## src/rtl/ctr_driver_if.sv

```systemverilog
`default_nettype none
// +----------------------------------------------------------------------+
// | ctr_driver_if : request handshake and counter-chain bus for ctr_driver |
// | Rev 1.0                                                               |
// +----------------------------------------------------------------------+
interface ctr_driver_if;
    logic        start;
    logic        dir;
    logic [11:0] value;
    logic        abort;
    logic [11:0] d;
    logic        sel2;
    logic        sel1;
    logic        nCryIn;
    logic [2:0]  nCryOut;
    logic        busy;
    logic        done;
    logic        err;
    logic [12:0] ticks;

    // master: requester plus the external counter chain
    modport master (
        output start, dir, value, abort, nCryOut,
        input  d, sel2, sel1, nCryIn, busy, done, err, ticks
    );

    modport slave (
        input  start, dir, value, abort, nCryOut,
        output d, sel2, sel1, nCryIn, busy, done, err, ticks
    );
endinterface
`default_nettype wire

```

## src/rtl/ctr_driver.sv

```systemverilog
`default_nettype none
// +----------------------------------------------------------------------+
// | ctr_driver : loads a 3-nibble hex counter chain and runs it to 0/FFF  |
// | Rev 1.0                                                               |
// +----------------------------------------------------------------------+
module ctr_driver (
    input  wire logic   clk,
    input  wire logic   nReset,
    ctr_driver_if.slave bus
);
    localparam logic [1:0]  c_SEL_LOAD   = 2'b00;
    localparam logic [1:0]  c_SEL_INC    = 2'b01;
    localparam logic [1:0]  c_SEL_DEC    = 2'b10;
    localparam logic [1:0]  c_SEL_HOLD   = 2'b11;
    localparam logic [12:0] c_TICK_LIMIT = 13'd4097;

    typedef enum logic [2:0] {
        S_IDLE    = 3'd0,
        S_SETUP   = 3'd1,
        S_STROBE  = 3'd2,
        S_RELEASE = 3'd3,
        S_COUNT   = 3'd4,
        S_FIN     = 3'd5
    } state_t;

    state_t      r_state;
    logic [1:0]  r_sel;
    logic        r_ncryin;
    logic [11:0] r_d;
    logic        r_dir;
    logic        r_busy;
    logic        r_done;
    logic        r_err;
    logic [12:0] r_ticks;

    logic        w_term;
    logic [12:0] w_ticks_inc;

    assign w_term      = (bus.nCryOut == 3'b000);
    assign w_ticks_inc = r_ticks + 13'd1;

    always_ff @(posedge clk or negedge nReset) begin
        if (!nReset) begin
            r_state  <= S_IDLE;
            r_sel    <= c_SEL_HOLD;
            r_ncryin <= 1'b1;
            r_d      <= 12'h000;
            r_dir    <= 1'b0;
            r_busy   <= 1'b0;
            r_done   <= 1'b0;
            r_err    <= 1'b0;
            r_ticks  <= 13'd0;
        end else begin
            r_done <= 1'b0;
            r_err  <= 1'b0;
            case (r_state)
                S_IDLE: begin
                    if (bus.start) begin
                        r_state  <= S_SETUP;
                        r_dir    <= bus.dir;
                        r_d      <= bus.value;
                        r_ticks  <= 13'd0;
                        r_sel    <= c_SEL_LOAD;
                        r_ncryin <= 1'b1;
                        r_busy   <= 1'b1;
                    end
                end
                S_SETUP: begin
                    r_state  <= S_STROBE;
                    r_ncryin <= 1'b0;
                end
                S_STROBE: begin
                    r_state  <= S_RELEASE;
                    r_sel    <= c_SEL_HOLD;
                    r_ncryin <= 1'b1;
                end
                S_RELEASE: begin
                    r_state <= S_COUNT;
                    r_sel   <= r_dir ? c_SEL_INC : c_SEL_DEC;
                end
                S_COUNT: begin
                    if (w_term) begin
                        r_state <= S_FIN;
                        r_sel   <= c_SEL_HOLD;
                        r_done  <= 1'b1;
                    end else begin
                        // every clk here with term low is a real chain edge
                        r_ticks <= w_ticks_inc;
                        if (w_ticks_inc == c_TICK_LIMIT) begin
                            r_state <= S_IDLE;
                            r_sel   <= c_SEL_HOLD;
                            r_d     <= 12'h000;
                            r_busy  <= 1'b0;
                            r_err   <= 1'b1;
                        end
                    end
                end
                S_FIN: begin
                    r_state <= S_IDLE;
                    r_d     <= 12'h000;
                    r_busy  <= 1'b0;
                end
                default: begin
                    r_state  <= S_IDLE;
                    r_sel    <= c_SEL_HOLD;
                    r_ncryin <= 1'b1;
                    r_d      <= 12'h000;
                    r_busy   <= 1'b0;
                end
            endcase

            // abort overrides every transition above but keeps the tick count
            if (r_state != S_IDLE && bus.abort) begin
                r_state  <= S_IDLE;
                r_sel    <= c_SEL_HOLD;
                r_ncryin <= 1'b1;
                r_d      <= 12'h000;
                r_busy   <= 1'b0;
                r_done   <= 1'b0;
                r_err    <= 1'b0;
            end
        end
    end

    assign bus.nCryIn = (r_state == S_COUNT) ? w_term : r_ncryin;
    assign bus.sel2   = r_sel[1];
    assign bus.sel1   = r_sel[0];
    assign bus.d      = r_d;
    assign bus.busy   = r_busy;
    assign bus.done   = r_done;
    assign bus.err    = r_err;
    assign bus.ticks  = r_ticks;
endmodule
`default_nettype wire

```

## src/flat_wrapper.sv

```systemverilog
// flat-port wrapper written by rule: the top's interface ports become plain ports
module ctr_driver_flat 
  (clk, nReset, bus_start, bus_dir, bus_value, bus_abort, bus_nCryOut, bus_d, bus_sel2, bus_sel1, bus_nCryIn, bus_busy, bus_done, bus_err, bus_ticks);
  ctr_driver_if bus_i ();
  input  wire logic clk;
  input  wire logic nReset;
  input wire logic [$bits(bus_i.start)-1:0] bus_start;
  input wire logic [$bits(bus_i.dir)-1:0] bus_dir;
  input wire logic [$bits(bus_i.value)-1:0] bus_value;
  input wire logic [$bits(bus_i.abort)-1:0] bus_abort;
  input wire logic [$bits(bus_i.nCryOut)-1:0] bus_nCryOut;
  output wire logic [$bits(bus_i.d)-1:0] bus_d;
  output wire logic [$bits(bus_i.sel2)-1:0] bus_sel2;
  output wire logic [$bits(bus_i.sel1)-1:0] bus_sel1;
  output wire logic [$bits(bus_i.nCryIn)-1:0] bus_nCryIn;
  output wire logic [$bits(bus_i.busy)-1:0] bus_busy;
  output wire logic [$bits(bus_i.done)-1:0] bus_done;
  output wire logic [$bits(bus_i.err)-1:0] bus_err;
  output wire logic [$bits(bus_i.ticks)-1:0] bus_ticks;
  assign bus_i.start = bus_start;
  assign bus_i.dir = bus_dir;
  assign bus_i.value = bus_value;
  assign bus_i.abort = bus_abort;
  assign bus_i.nCryOut = bus_nCryOut;
  assign bus_d = bus_i.d;
  assign bus_sel2 = bus_i.sel2;
  assign bus_sel1 = bus_i.sel1;
  assign bus_nCryIn = bus_i.nCryIn;
  assign bus_busy = bus_i.busy;
  assign bus_done = bus_i.done;
  assign bus_err = bus_i.err;
  assign bus_ticks = bus_i.ticks;
  ctr_driver u_core (.clk(clk), .nReset(nReset), .bus(bus_i));
endmodule
```

## config.mk

```make
export PLATFORM = ihp-sg13g2
export DESIGN_NAME = ctr_driver_flat
export DESIGN_NICKNAME = d
export VERILOG_FILES = /design/src/rtl/ctr_driver_if.sv /design/src/rtl/ctr_driver.sv /design/src/flat_wrapper.sv
export SDC_FILE = /design/constraint.sdc
export NUM_CORES = 1
export LEC_CHECK = 0
export ABC_AREA = 1
export BUFFER_PORTS_ARGS = -buffer_cell sg13g2_buf_2
export CAP_MARGIN = 0
export CORE_MARGIN = 18
export CORE_UTILIZATION = 55
export CTS_CLUSTER_SIZE = 6
export DETAILED_ROUTE_END_ITERATION = 8
export PLACE_DENSITY = 0.95
export SYNTH_ARGS = -nofsm -noshare
export SYNTH_HDL_FRONTEND = slang
export SYNTH_SLANG_ARGS = --single-unit
```

## constraint.sdc

```tcl
create_clock -name clk -period 2.8 [get_ports clk]
set_input_delay 0.56 -clock clk [delete_from_list [all_inputs] [get_ports clk]]
set_output_delay 0.56 -clock clk [all_outputs]
set_load 0.01 [all_outputs]
```

## ihp-sg13g2_excerpts/config.mk

```make
# Excerpt of ihp-sg13g2/config.mk
# A value set with ?= is a default, which the design's own settings replace.
export DONT_USE_CELLS += \
sg13g2_lgcp_1 \
sg13g2_sighold \
sg13g2_slgcp_1 \
sg13g2_dfrbp_2
export CORE_MARGIN ?= 17.5
export PLACE_DENSITY ?= 0.65
export MIN_ROUTING_LAYER    ?= Metal2
export MAX_ROUTING_LAYER    ?= Metal5
```

## ihp-sg13g2_excerpts/tech.lef

```lef
# Excerpt of ihp-sg13g2/lef/sg13g2_tech.lef
LAYER Metal1
  TYPE ROUTING ;
  DIRECTION HORIZONTAL ;
  PITCH 0.42 ;
  WIDTH 0.16 ;
END Metal1
LAYER Metal2
  TYPE ROUTING ;
  DIRECTION VERTICAL ;
  PITCH 0.48 ;
  WIDTH 0.20 ;
END Metal2
LAYER Metal3
  TYPE ROUTING ;
  DIRECTION HORIZONTAL ;
  PITCH 0.42 ;
  WIDTH 0.20 ;
END Metal3
LAYER Metal4
  TYPE ROUTING ;
  DIRECTION VERTICAL ;
  PITCH 0.48 ;
  WIDTH 0.20 ;
END Metal4
LAYER Metal5
  TYPE ROUTING ;
  DIRECTION HORIZONTAL ;
  PITCH 0.42 ;
  WIDTH 0.20 ;
END Metal5
# Excerpt of ihp-sg13g2/lef/sg13g2_stdcell.lef
SITE CoreSite
  CLASS CORE ;
  SIZE 0.48 BY 3.78 ;
END CoreSite
```

## ihp-sg13g2_excerpts/setRC.tcl

```tcl
# Excerpt of ihp-sg13g2/setRC.tcl
# kohm/um and pF/um, for estimates until the routed wires are extracted.
set_layer_rc -layer Metal2 -resistance 2.53519E-03 -capacitance 1.69121E-04
set_layer_rc -layer Metal3 -resistance 1.54329E-03 -capacitance 1.82832E-04
set_layer_rc -layer Metal4 -resistance 6.31424E-04 -capacitance 1.66454E-04
set_layer_rc -layer Metal5 -resistance 6.84051E-04 -capacitance 8.57431E-05
set_wire_rc -signal -resistance 2.07259E-03 -capacitance 1.73072E-04
set_wire_rc -clock -resistance 2.48603E-03 -capacitance 1.44812E-04
```

## ihp-sg13g2_excerpts/cells.lib

```liberty
/* Parts of the Liberty data used for synthesis and timing (excerpt, values as in the source).
   Cells: for some kinds of gate, the type with the most instances after synthesis of run 1. Some
   cells of the worst setup path after layout of run 1 are included. Delay tables are given for some
   arcs of that path, cut to the rows and columns near its slews and loads. Everything else is left
   out. */
/* ihp-sg13g2/lib/sg13g2_stdcell_typ_1p20V_25C.lib */
library (sg13g2_stdcell_typ_1p20V_25C) {
  delay_model : table_lookup;
  capacitive_load_unit (1,pf);
  leakage_power_unit : "1pW";
  time_unit : "1ns";
  voltage_unit : "1V";
  nom_temperature : 25;
  nom_voltage : 1.2;
  operating_conditions (sg13g2_stdcell_typ_1p20V_25C) {
    process : 1;
    temperature : 25;
    voltage : 1.2;
  }
  lu_table_template (TIMING_DELAY_7x7ds1) {
    variable_1 : input_net_transition;
    variable_2 : total_output_net_capacitance;
  }
  cell (sg13g2_buf_1) {
    area : 7.2576;
    pin (X) {
      direction : "output";
      function : "A";
      timing () {
        related_pin : "A";
        timing_sense : positive_unate;
        timing_type : combinational;
        cell_rise (TIMING_DELAY_7x7ds1) {
          index_1 ("0.0186, 0.0966");
          index_2 ("0.039, 0.0648, 0.108");
          values ( \
            "0.158891, 0.230819, 0.350969", \
            "0.192875, 0.26469, 0.385024" \
          );
        }
      }
    }
    pin (A) {
      direction : "input";
      capacitance : 0.00226339;
      rise_capacitance : 0.00229273;
      fall_capacitance : 0.00223405;
    }
  }
  cell (sg13g2_dfrbpq_1) {
    area : 48.9888;
    cell_leakage_power : 510.516;
    pin (Q) {
      direction : "output";
      function : "IQ";
    }
    pin (CLK) {
      direction : "input";
      capacitance : 0.00276968;
      rise_capacitance : 0.00296935;
      fall_capacitance : 0.00253673;
    }
    pin (D) {
      direction : "input";
      capacitance : 0.00141962;
      rise_capacitance : 0.00140953;
      fall_capacitance : 0.00142972;
    }
    pin (RESET_B) {
      direction : "input";
      capacitance : 0.00508666;
      rise_capacitance : 0.00509659;
      fall_capacitance : 0.00507838;
    }
    ff (IQ,IQN) {
      clear : "RESET_B'";
      clocked_on : "CLK";
      next_state : "D";
    }
  }
  cell (sg13g2_inv_1) {
    area : 5.4432;
    cell_leakage_power : 63.0032;
    pin (Y) {
      direction : "output";
      function : "!(A)";
    }
    pin (A) {
      direction : "input";
      capacitance : 0.00286745;
      rise_capacitance : 0.0029192;
      fall_capacitance : 0.00281571;
    }
  }
  cell (sg13g2_nand2_1) {
    area : 7.2576;
    cell_leakage_power : 81.2456;
    pin (Y) {
      direction : "output";
      function : "!(A*B)";
    }
    pin (A) {
      direction : "input";
      capacitance : 0.00288593;
      rise_capacitance : 0.00292764;
      fall_capacitance : 0.00284422;
    }
    pin (B) {
      direction : "input";
      capacitance : 0.00297812;
      rise_capacitance : 0.00309603;
      fall_capacitance : 0.0028602;
    }
  }
  cell (sg13g2_nand2_2) {
    area : 10.8864;
    pin (Y) {
      direction : "output";
      function : "!(A*B)";
      timing () {
        related_pin : "A";
        timing_sense : negative_unate;
        timing_type : combinational;
        cell_rise (TIMING_DELAY_7x7ds1) {
          index_1 ("0.0186, 0.0966");
          index_2 ("0.001, 0.0468, 0.078");
          values ( \
            "0.0204448, 0.0866931, 0.130066", \
            "0.0389719, 0.129352, 0.17423" \
          );
        }
      }
    }
    pin (A) {
      direction : "input";
      capacitance : 0.00559162;
      rise_capacitance : 0.00568422;
      fall_capacitance : 0.00549903;
    }
    pin (B) {
      direction : "input";
      capacitance : 0.00571313;
      rise_capacitance : 0.00595231;
      fall_capacitance : 0.00547395;
    }
  }
  cell (sg13g2_nor2_1) {
    area : 7.2576;
    cell_leakage_power : 82.9235;
    pin (Y) {
      direction : "output";
      function : "!(A+B)";
    }
    pin (A) {
      direction : "input";
      capacitance : 0.00304068;
      rise_capacitance : 0.00301218;
      fall_capacitance : 0.00306918;
    }
    pin (B) {
      direction : "input";
      capacitance : 0.00291906;
      rise_capacitance : 0.00299277;
      fall_capacitance : 0.00284534;
    }
  }
  cell (sg13g2_nor3_2) {
    area : 16.3296;
    pin (Y) {
      direction : "output";
      function : "!(A+B+C)";
      timing () {
        related_pin : "C";
        timing_sense : negative_unate;
        timing_type : combinational;
        cell_rise (TIMING_DELAY_7x7ds1) {
          index_1 ("0.0966, 0.174, 0.3294, 0.6408");
          index_2 ("0.001, 0.0468, 0.078");
          values ( \
            "0.0695274, 0.282839, 0.420789", \
            "0.0837911, 0.313448, 0.451341", \
            "0.103388, 0.372808, 0.514885", \
            "0.131708, 0.469908, 0.631673" \
          );
        }
      }
    }
    pin (A) {
      direction : "input";
      capacitance : 0.00575969;
      rise_capacitance : 0.00569391;
      fall_capacitance : 0.00582547;
    }
    pin (B) {
      direction : "input";
      capacitance : 0.0057518;
      rise_capacitance : 0.00575015;
      fall_capacitance : 0.00575344;
    }
    pin (C) {
      direction : "input";
      capacitance : 0.00557185;
      rise_capacitance : 0.00574315;
      fall_capacitance : 0.00540054;
    }
  }
  cell (sg13g2_o21ai_1) {
    area : 9.072;
    cell_leakage_power : 126.64;
    pin (Y) {
      direction : "output";
      function : "!((A1+A2)*B1)";
    }
    pin (A1) {
      direction : "input";
      capacitance : 0.00337155;
      rise_capacitance : 0.00346418;
      fall_capacitance : 0.00327892;
    }
    pin (A2) {
      direction : "input";
      capacitance : 0.0033406;
      rise_capacitance : 0.00352754;
      fall_capacitance : 0.00315366;
    }
    pin (B1) {
      direction : "input";
      capacitance : 0.00320963;
      rise_capacitance : 0.00329962;
      fall_capacitance : 0.00311964;
    }
  }
  cell (sg13g2_xnor2_1) {
    area : 14.5152;
    pin (Y) {
      direction : "output";
      function : "!(A^B)";
      timing () {
        related_pin : "B";
        timing_sense : non_unate;
        timing_type : combinational;
        cell_rise (TIMING_DELAY_7x7ds1) {
          index_1 ("0.0186, 0.0966");
          index_2 ("0.001, 0.0234, 0.039");
          values ( \
            "0.04714, 0.18021, 0.270233", \
            "0.0754391, 0.216223, 0.306536" \
          );
        }
      }
    }
    pin (A) {
      direction : "input";
      capacitance : 0.00562179;
      rise_capacitance : 0.00565498;
      fall_capacitance : 0.0055886;
    }
    pin (B) {
      direction : "input";
      capacitance : 0.00508831;
      rise_capacitance : 0.00510961;
      fall_capacitance : 0.00506701;
    }
  }
}
```

# The excerpt's cells in the synthesized netlist of run 1
# synth_cells_by_type
cell	count	total_area_um2
nand2_1	47	341.1
dfrbpq_1	35	1714.6
nand2_2	25	272.2
inv_1	25	136.1
nor2_1	19	137.9
o21ai_1	16	145.2
xnor2_1	4	58.1
nor3_2	3	49.0
buf_1	1	7.3
types not in the excerpt (10)	33	335.6
all cells	208	3196.9

# Worst setup path after layout of run 1, arc by arc
# Loads are pin plus wire capacitance. Wire resistance can move a delay away from a plain table lookup.
# layout_launch
path_type	register to register
launch_clock_arrival_ns	0.2162
# layout_arcs
cell	arc	edges	wire_delay_in_ns	input_slew_ns	load_cap_pF	arc_delay_ns	out_arrival_ns
dfrbpq_1	CLK -> Q	rise -> rise	0.0000	0.0393	0.0249	0.2357	0.4519
nand3_1	C -> Y	rise -> fall	0.0004	0.1071	0.0116	0.1525	0.6048
nor3_2	C -> Y	fall -> rise	0.0002	0.1248	0.0137	0.1353	0.7402
nand4_1	A -> Y	rise -> fall	0.0002	0.1290	0.0137	0.2002	0.9406
nor3_2	C -> Y	fall -> rise	0.0001	0.1882	0.0165	0.1645	1.1052
nand2_2	A -> Y	rise -> fall	0.0002	0.1529	0.0126	0.0923	1.1977
xnor2_1	B -> Y	fall -> rise	0.0001	0.0684	0.0104	0.1230	1.3208
nor2_2	A -> Y	rise -> fall	0.0001	0.1161	0.0085	0.0680	1.3890
nand2_2	A -> Y	fall -> rise	0.0002	0.0417	0.0154	0.0489	1.4380
nand3_1	A -> Y	rise -> fall	0.0002	0.0540	0.0069	0.0928	1.5310
nand2_2	A -> Y	fall -> rise	0.0000	0.0827	0.0302	0.0901	1.6211
buf_1	A -> X	rise -> rise	0.0003	0.0800	0.0594	0.2419	1.8633
nand2_2	A -> Y	rise -> fall	0.0008	0.2460	0.0101	0.1002	1.9644
nand2_2	A -> Y	fall -> rise	0.0002	0.0746	0.0070	0.0447	2.0093
# layout_capture
arrival_time_ns	2.0094
required_time_ns	2.8983
path_slack_ns	0.8890

==> impl_metrics.yaml, run 1 <==
outcome:
  status: "complete, no violations"
floorplan:
  core_um2: 5447
  taps: 0
  ios: 51
  initial_core_util_pct: 58.69
  placementRows: 19
  fp.dieW_um: 112.2
  die_h_um: 112.2
  die_area_um2: 12600
min_path:
  min_to: "u_core.bus.d[0]"
  hp-class: "flop to flop"
  hold_depth: 2
  hold_start: "u_core.bus.d[0]"
sta:
  finalSetupTns_ns: 0
  max_slew_margin_pct: 90.16
  period_share_pct: 68.25
  worst_pin_slew_ns: 0.2466
  fmax_ghz: 0.5233
  setup_viol_count_final: 0
  drv_fanout: 0
  hold_viol_final: 0
  min_period_ns: 1.911
  rsz0062_at_grt: "false"
  clock_skew_ns: 0.006202
  drv_slew: 0
logic_synthesis:
  synth_area_um2: 3197
  synth_seq_cells: 35
  synth_cells: 208
  yosysWarnings: 1
  ys_types: 19
  synth_nets: 228
  yosysSeqAreaShare_pct: 53.63
  syn_area_per_cell_um2: 15.37
critical_path:
  worstSetupEndpointType: "flop"
  crit_chain: "nand3_1 > nor3_2 > nand4_1 > nor3_2 > nand2_2 > xnor2_1 > nor2_2 > nand2_2 > nand3_1 > nand2_2 > buf_1 > nand2_2 > nand2_2"
  crit_type: "flop to flop"
  cp-start-kind: "flop"
  r2r-start: "u_core.bus.ticks[2]"
  r2r_end: "u_core.bus.d[5]"
  reg2reg_slack_ns: 0.89
  cp.arrival_ns: 2.01
  cp_common_cell: "nand2_2"
  slowest_delay_ns: 0.24
  worst_ep_required_time_ns: 2.90
  cp_max_fo: 8
  cp_slowest_cell: "dfrbpq_1"
  reg2reg_depth: 13
finish:
  diodes: 0
  nets: 295
  drive_above_1_share_pct: 32.73
  final_area_um2: 3836
  area_growth_pct: 19.98
clock_tree:
  clkSinkCount: 35
  root_buffer: "buf_4"
  clockBufferDepth: 2
  cts_resized: 0
  clock_latency_ns: 0.22
  cts-buffers-inserted: 9
  cts_tree: "built"
  htreeDepth: 3
  cts.clk_slew.worst_paths_ns: 0.04
  cts_setup_buffers: 0
  cts_hold_buf: 0
place:
  port_buffers: 50
  dp_hpwl_um: 5019
  postPlaceCellArea_um2: 3678
  gp_congestion: 0.4546
route:
  wl_per_cell_um: 23.17
  drt-total-wl_um: 6441
  drc: 0
  drtAntennaViolNets: 0
  drtIter0Drc: 110
  first_pass_iters: 4
  viasPerCell: 5.752
  vias: 1599
run:
  cap_violations: 0
grt:
  use_metal4_pct: 0.2300
  grt_max_degree: 9
  antenna_found_initial: 0
  grt_pass1_wl_um: 10030
  metal3_usage_pct: 10.05
  metal2_usage_pct: 21.00
  grt_pass1_vias: 1572
  grt.total_usage_pct: 7.459
  grt_overflow_total: 0
  busiest_layer: "Metal2"
pwr:
  power.total_mw: 1.693
  powerDensity_nw_per_um2: 441.4
  ir_drop_mv: 3.492
  p_leak_nw: 125.0
-- critical path: cells and delay by family, from the launching register on --
| kind | cells | cell delay (ns) |
|---|---|---|
| xor+xnor | 1 | 0.12 |
| simple gates | 11 | 1.18 |
| buf+inv | 1 | 0.24 |
| flops | 1 | 0.24 |
-- sequential cells by signal, indices dropped and copies added, names as in the netlist --
register and cells:
u_core.r_sel 2, u_core.bus.err 1, u_core.bus.busy 1, u_core.r_dir 1, u_core.bus.done 1, u_core.r_state 3
u_core.bus.d 12, u_core.r_ncryin 1, u_core.bus.ticks 13
-- worst max-delay path by stage --
stage | startpoint | endpoint | slack (ns)
finish | u_core.bus.ticks[2] | u_core.bus.d[5] | 0.89
global route | u_core.bus.ticks[2] | u_core.bus.d[5] | 0.67
CTS | u_core.bus.ticks[2] | u_core.bus.d[11] | 0.90
detailed placement | u_core.bus.ticks[2] | u_core.bus.d[11] | 0.91
global placement | u_core.bus.ticks[2] | u_core.bus.d[7] | 1.04
floorplan | u_core.bus.ticks[0] | u_core.bus.d[10] | 1.29
-- layout make-up --
type                    count  area (µm²)
multi-input cells         145        1305
fillers                   250        1611
flip-flops and latches     35        1715
repair buffers             58       511.7
inverters                  26       147.0
clock buffers               9       130.6
clock inverters             5       27.22
-- cells in the mapped netlist --
library cell	instances	share of area [%]
nor3_1	5	1.4
buf_1	1	0.23
inv_4	1	0.34
nand3_1	10	2.8
a21oi_1	5	1.4
nand2_2	25	8.5
inv_1	25	4.3
a21o_1	1	0.40
a22oi_1	1	0.34
xnor2_1	4	1.8
nand2_1	47	11
nor2_2	3	1.0
nor2b_1	1	0.28
buf_8	1	0.74
nand4_1	5	1.7
dfrbpq_1	35	54
o21ai_1	16	4.5
nor3_2	3	1.5
nor2_1	19	4.3
-- cell families (layout without fill, tap and decap cells) --
kind of cell           after synthesis  in the layout  synth area share, %
AO/OA/AOI/OAI                       23             23                6.696
XOR/XNOR                             4              4                1.816
buffers and inverters               28             98                5.562
flip-flops                          35             35                53.63
AND/OR/NAND/NOR                    118            118                32.29
-- report_power, final --
| group | total (mW) | switching [mW] | internal (mW) |
|---|---|---|---|
| clock | 0.239 | 0.116 | 0.123 |
| sequential | 0.964 | 0.0720 | 0.892 |
| combinational | 0.490 | 0.302 | 0.188 |
| total | 1.69 | 0.490 | 1.20 |
-- cells in the final DEF, fill, tap and decap left out --
master,count
nor2b_1,1
o21ai_1,16
nor2_2,3
dfrbpq_1,35
buf_4,9
inv_1,30
a21oi_1,5
xnor2_1,4
buf_1,8
a22oi_1,1
nand4_1,5
nor2_1,19
nand3_1,10
nor3_2,3
nor3_1,5
a21o_1,1
nand2_1,47
buf_2,50
nand2_2,25
inv_4,1
-- stage by stage --
stage / cells / hold WS [ns] / util, % / setup WS (ns)
floorplan: 208 / 0.2659 / - / 1.288
global placement: 264 / 0.2775 / 67.52 / 1.044
detailed placement: 264 / 0.2793 / 67.52 / 0.9069
CTS: 278 / 0.2898 / 70.42 / 0.8952
global route: 278 / 0.3037 / 70.42 / 0.6661
finish: 278 / 0.2865 / 70.42 / 0.8890
-- metal layers --
layer	part of all wire, %	vias up	wire length [µm]
Metal4	6.1	0	394
Metal1	-	828	-
Metal5	0	-	0
Metal2	56	698	3634
Metal3	37	73	2412
Power figures use the tool's default switching activity.
==> inputs of run 2 (changes only) <==
--- a/config.mk
+++ b/config.mk
@@ -9,10 +9,10 @@
 export BUFFER_PORTS_ARGS = -buffer_cell sg13g2_buf_2
 export CAP_MARGIN = 0
 export CORE_MARGIN = 18
-export CORE_UTILIZATION = 55
+export CORE_UTILIZATION = 53
 export CTS_CLUSTER_SIZE = 6
 export DETAILED_ROUTE_END_ITERATION = 8
-export PLACE_DENSITY = 0.95
+export PLACE_DENSITY = 0.93
 export SYNTH_ARGS = -nofsm -noshare
 export SYNTH_HDL_FRONTEND = slang
 export SYNTH_SLANG_ARGS = --single-unit
==> constraint.sdc (replaced) <==
create_clock -name clk -period 1.97 [get_ports clk]
set_input_delay 0.394 -clock clk [delete_from_list [all_inputs] [get_ports clk]]
set_output_delay 0.394 -clock clk [all_outputs]
set_load 0.01 [all_outputs]
==> run 2 against run 1 <==
  * First-iteration DRC count up 15%
  * Design area grew 0.66%
  * Critical path depth up 1
  * Critical endpoint is now u_core.bus.d[0]
  * Combinational power rose by 41%
  * Flip-flop and latch count did not move
  * Via count is 3.7% lower
  * Core utilization is 4.3 points lower
  * Power rose by 42%
  * Register-to-register slack worse by 0.70 ns
  * Critical path type unchanged
==> impl_metrics.yaml, run 2 (synthesis results as in run 1) <==
outcome:
  status: "complete, no violations"
critical_path:
  cp_max_fo: 8
  r2r_end: "u_core.bus.d[0]"
  crit_type: "flop to flop"
  worst_ep_required_time_ns: 2.08
  worstSetupEndpointType: "flop"
  cp.arrival_ns: 1.89
  reg2reg_depth: 14
  cp-start-kind: "flop"
  r2r-start: "u_core.bus.ticks[2]"
  reg2reg_slack_ns: 0.19
sta:
  drv_slew: 0
  fmax_ghz: 0.5604
  worst_pin_slew_ns: 0.2580
  drv_fanout: 0
  clock_skew_ns: 0.006010
  rsz0062_at_grt: "false"
  min_period_ns: 1.785
  setup_viol_count_final: 0
  hold_viol_final: 0
  max_slew_margin_pct: 89.71
  period_share_pct: 90.59
  finalSetupTns_ns: 0
run:
  cap_violations: 0
grt:
  grt_pass1_wl_um: 9979
  grt_max_degree: 9
  grt_pass1_vias: 1573
  grt.total_usage_pct: 7.193
  antenna_found_initial: 0
  grt_overflow_total: 0
clock_tree:
  cts.clk_slew.worst_paths_ns: 0.04
  clock_latency_ns: 0.22
  clockBufferDepth: 2
  cts-buffers-inserted: 9
  root_buffer: "buf_4"
  htreeDepth: 3
  clkSinkCount: 35
  cts_tree: "built"
  cts_hold_buf: 0
pwr:
  p_leak_nw: 147.0
  power.total_mw: 2.402
  ir_drop_mv: 11.96
  powerDensity_nw_per_um2: 622.0
finish:
  finish.utilization_pct: 66.09
  final_cell_mix: "52 x buf_2, 47 x nand2_1, 35 x dfrbpq_1"
  drive_above_1_share_pct: 33.57
  largest_reg_flops: 13
  fillers: 290
  final_common_cell: "buf_2"
  nets: 297
  final_area_um2: 3861
  diodes: 0
  area_growth_pct: 20.77
floorplan:
  ios: 51
  die_area_um2: 12920
  die_h_um: 113.7
  placementRows: 20
  core_um2: 5842
  taps: 0
  fp.dieW_um: 113.7
  initial_core_util_pct: 54.72
min_path:
  hold_start: "u_core.bus.d[7]"
  hold_depth: 2
  min_to: "u_core.bus.d[7]"
  hp-class: "flop to flop"
route:
  drc: 0
  viasPerCell: 5.500
  drtAntennaViolNets: 0
  drt-total-wl_um: 6180
  first_pass_iters: 4
  drtIter0Drc: 127
  vias: 1540
  wl_per_cell_um: 22.07
place:
  gp_congestion: 0.5033
  postPlaceCellArea_um2: 3681
  dp_hpwl_um: 4973
  port_buffers: 50
## run 2: worst max-delay path by stage
| stage | start | to | slack [ns] | cells past startpoint |
|---|---|---|---|---|
| 5_1_grt | u_core.bus.ticks[2] | u_core.bus.d[0] | 0.01 | 15 |
| 4_1_cts | u_core.bus.ticks[2] | u_core.bus.d[0] | 0.10 | 13 |
| 3_3_place_gp | u_core.bus.ticks[2] | u_core.bus.d[0] | 0.19 | 13 |
| 3_5_place_dp | u_core.bus.ticks[2] | u_core.bus.d[0] | 0.12 | 13 |
| 2_1_floorplan | u_core.bus.ticks[0] | u_core.bus.d[10] | 0.46 | 13 |
| 6_report | u_core.bus.ticks[2] | u_core.bus.d[0] | 0.19 | 14 |
## run 2: final cells by class
cell class / count / area, µm² / share of cell area, %
flip-flops and latches: 35 / 1715 / 44.41
multi-input cells: 145 / 1305 / 33.79
repair buffers: 60 / 537.1 / 13.91
inverters: 26 / 147.0 / 3.806
clock buffers: 9 / 130.6 / 3.383
clock inverters: 5 / 27.22 / 0.7049
## run 2: worst max-delay path: stages (launching register included)
cell and delay [ns]:
dfrbpq_1 0.24, nand3_1 0.15, nor3_2 0.15, nand4_1 0.12, buf_2 0.12, nor3_2 0.13, nand2_2 0.09, nor2_2 0.06
xnor2_1 0.13, nand2_2 0.10, nand3_1 0.06, nand2_2 0.12, buf_4 0.14, nand2_1 0.04, nand2_1 0.04
## run 2: repair_timing
action | in CTS | in global routing
gates resized for setup | 0 | 1
endpoints found under the setup margin | 0 | 8
setup buffers | 0 | 2
## run 2: stage by stage
stage / setup WS [ns] / std cells / hold WS [ns]
floorplan: 0.4578 / 208 / 0.2659
global placement: 0.1862 / 264 / 0.2750
detailed placement: 0.1196 / 264 / 0.2803
CTS: 0.1046 / 278 / 0.2918
global route: 0.009961 / 280 / 0.3026
finish: 0.1854 / 280 / 0.2903
## run 2: metal layers
metal | up-vias | GRT usage, % | wire length (µm)
Metal5 | - | 0 | 0
Metal4 | 0 | 0 | 214
Metal3 | 53 | 9.792 | 2385
Metal2 | 656 | 20.29 | 3579
Metal1 | 831 | - | -
## run 2: power breakdown
part / internal, mW / switching (mW) / total, mW
Sequential: 1.27 / 0.0966 / 1.36
Combinational: 0.276 / 0.416 / 0.692
Clock: 0.175 / 0.171 / 0.346
Total: 1.72 / 0.683 / 2.40
==> inputs of run 3 (changes only) <==
--- a/config.mk
+++ b/config.mk
@@ -12,7 +12,7 @@
 export CORE_UTILIZATION = 53
 export CTS_CLUSTER_SIZE = 6
 export DETAILED_ROUTE_END_ITERATION = 8
-export PLACE_DENSITY = 0.93
+export PLACE_DENSITY = 0.81
 export SYNTH_ARGS = -nofsm -noshare
 export SYNTH_HDL_FRONTEND = slang
 export SYNTH_SLANG_ARGS = --single-unit
==> run 3 against run 2 <==
  * Setup slack about the same
  * First-iteration DRC count decreased by 9.4%
  * Critical path depth unchanged
  * Design area increased by 0.14%
  * Sequential share of layout area decreased by 0.063 points
  * Count of clock-buffer cells in the layout unchanged
  * Routed wire length decreased by 3.4%
  * Register-to-register slack about the same
  * Clock power about the same
  * Critical path type unchanged
  * Largest cell class unchanged
  * Largest power group unchanged
==> impl_metrics.yaml, run 3 (synthesis results as in run 1) <==
outcome:
  status: "complete, no violations"
pwr:
  ir_drop_mv: 8.577
  swShare_pct: 28.41
  power_frac_seq_pct: 56.9
  p_clk_share_pct: 14.5
  p_leak_nw: 141.9
  p_int_mw: 1.718
  powerDensity_nw_per_um2: 620.9
  comb_power_share_pct: 28.6
  power.total_mw: 2.401
  power.switching_mw: 0.6819
route:
  wl_per_cell_um: 21.25
  wl_metal4_um: 119
  drc: 0
  drtAntennaViolNets: 0
  vias: 1532
  wl_metal2_um: 3504
  drt-total-wl_um: 5970
  drtIter0Drc: 115
  first_pass_iters: 4
  viasPerCell: 5.452
  wl_metal3_um: 2345
grt:
  grt.total_usage_pct: 6.826
  grt_max_degree: 9
  grt_overflow_total: 0
  antenna_found_initial: 0
  grt_pass1_wl_um: 9597
  grt_pass1_vias: 1567
finish:
  fin_cells: 281
  area_growth_pct: 20.94
  final_area_um2: 3866
  final_cell_mix: "51 x buf_2, 47 x nand2_1, 35 x dfrbpq_1"
  largest_reg_flops: 13
  finish.utilization_pct: 66.18
  fillers: 312
  nets: 298
  drive_above_1_share_pct: 33.10
  diodes: 0
  final_common_cell: "buf_2"
critical_path:
  crit_chain: "nand3_1 > nor3_2 > nand4_1 > buf_2 > nor3_2 > nand2_2 > xnor2_1 > nor2_2 > nand2_2 > nand3_1 > nand2_2 > buf_4 > nand2_1 > nand2_1"
  cp.arrival_ns: 1.89
  cp-start-kind: "flop"
  crit_buf_inv: 2
  critPathTopFamily: "simple AND/OR/NAND/NOR gates"
  cp_max_fo: 8
  cp_slowest_cell: "dfrbpq_1"
  worstSetupEndpointType: "flop"
  worst_ep_required_time_ns: 2.08
  cp_common_cell: "nand2_2"
  slowest_delay_ns: 0.24
  crit_type: "flop to flop"
floorplan:
  core_um2: 5842
  placementRows: 20
  die_area_um2: 12920
  fp.dieW_um: 113.7
  initial_core_util_pct: 54.72
  ios: 51
  taps: 0
  die_h_um: 113.7
clock_tree:
  root_buffer: "buf_4"
  cts_tree: "built"
  cts_hold_buf: 0
  htreeDepth: 3
  clkSinkCount: 35
  clock_latency_ns: 0.23
  cts-buffers-inserted: 9
  clockBufferDepth: 2
  cts.clk_slew.worst_paths_ns: 0.04
place:
  postPlaceCellArea_um2: 3687
  dpl.cell_count: 265
  gp_congestion: 0.4736
  dp_hpwl_um: 4723
  port_buffers: 50
  dp_slack_ns: 0.1154
run:
  cap_violations: 0
sta:
  max_slew_margin_pct: 89.55
  drv_fanout: 0
  clock_skew_ns: 0.006409
  finalSetupTns_ns: 0
  hold_ws_ns: 0.2891
  setup_viol_count_final: 0
  min_period_ns: 1.785
  worst_pin_slew_ns: 0.2621
  period_share_pct: 90.59
  hold_viol_final: 0
  finalWorstSetupSlack_ns: 0.1854
  fmax_ghz: 0.5604
  drv_slew: 0
  rsz0062_at_grt: "false"
min_path:
  hp-class: "flop to flop"
run 3: changes by cell type in the layout (fill, tap and decap cells not counted), sizes merged:
cell / previous run / this run
buf: 69 / 70
run 3: worst register-to-register path, stage by stage, from the launching register on:
cell	delay, ns
dfrbpq_1	0.24
nand3_1	0.13
nor3_2	0.14
nand4_1	0.11
buf_2	0.12
nor3_2	0.12
nand2_2	0.09
xnor2_1	0.14
nor2_2	0.08
nand2_2	0.07
nand3_1	0.06
nand2_2	0.14
buf_4	0.15
nand2_1	0.05
nand2_1	0.04
run 3: final cells by class:
type	instances	area, µm²	area share (%)
Timing Repair Buffer	61	542.5	14.03
Clock inverter	5	27.22	0.7039
Multi-Input combinational cell	145	1305	33.74
Sequential cell	35	1715	44.35
Clock buffer	9	130.6	3.379
Inverter	26	147.0	3.801
run 3: what timing repair did:
| action | CTS | global route |
|---|---|---|
| setup buffers | 0 | 2 |
| endpoints found under the setup margin | 0 | 8 |
| endpoints found under the hold margin | 0 | 0 |
| resized for setup | 0 | 1 |
run 3: path summary, 6_finish.rpt:
kind                                           from                    to  slack [ns]  cells past startpoint
worst max-delay path            u_core.bus.ticks[0]       u_core.bus.d[2]        0.19                     14
worst min-delay path                u_core.bus.d[6]       u_core.bus.d[6]        0.29                      2
worst max register to register  u_core.bus.ticks[0]       u_core.bus.d[2]        0.19                     14
worst min register to register      u_core.bus.d[6]       u_core.bus.d[6]        0.29                      2
max in group asynchronous                    nReset  u_core.bus.ticks[11]        1.11                      3
min in group asynchronous                    nReset       u_core.bus.d[7]        0.37                      1
run 3: routing by layer:
metal   global-route usage (%)  vias up  share of wire [%]
Metal1                       -      834                  -
Metal2                   19.20      670                 59
Metal3                   9.335       28                 39
Metal4                       0        0                2.0
Metal5                       0        -                  0
run 3: power groups by stage:
stage	Clock (mW)	Sequential, mW	Combinational, mW
finish	0.348	1.37	0.686
global route	0.383	1.38	0.777
CTS	0.355	1.37	0.693
detailed placement	0	1.38	0.690
global placement	0	1.37	0.678
floorplan	0	1.39	0.420
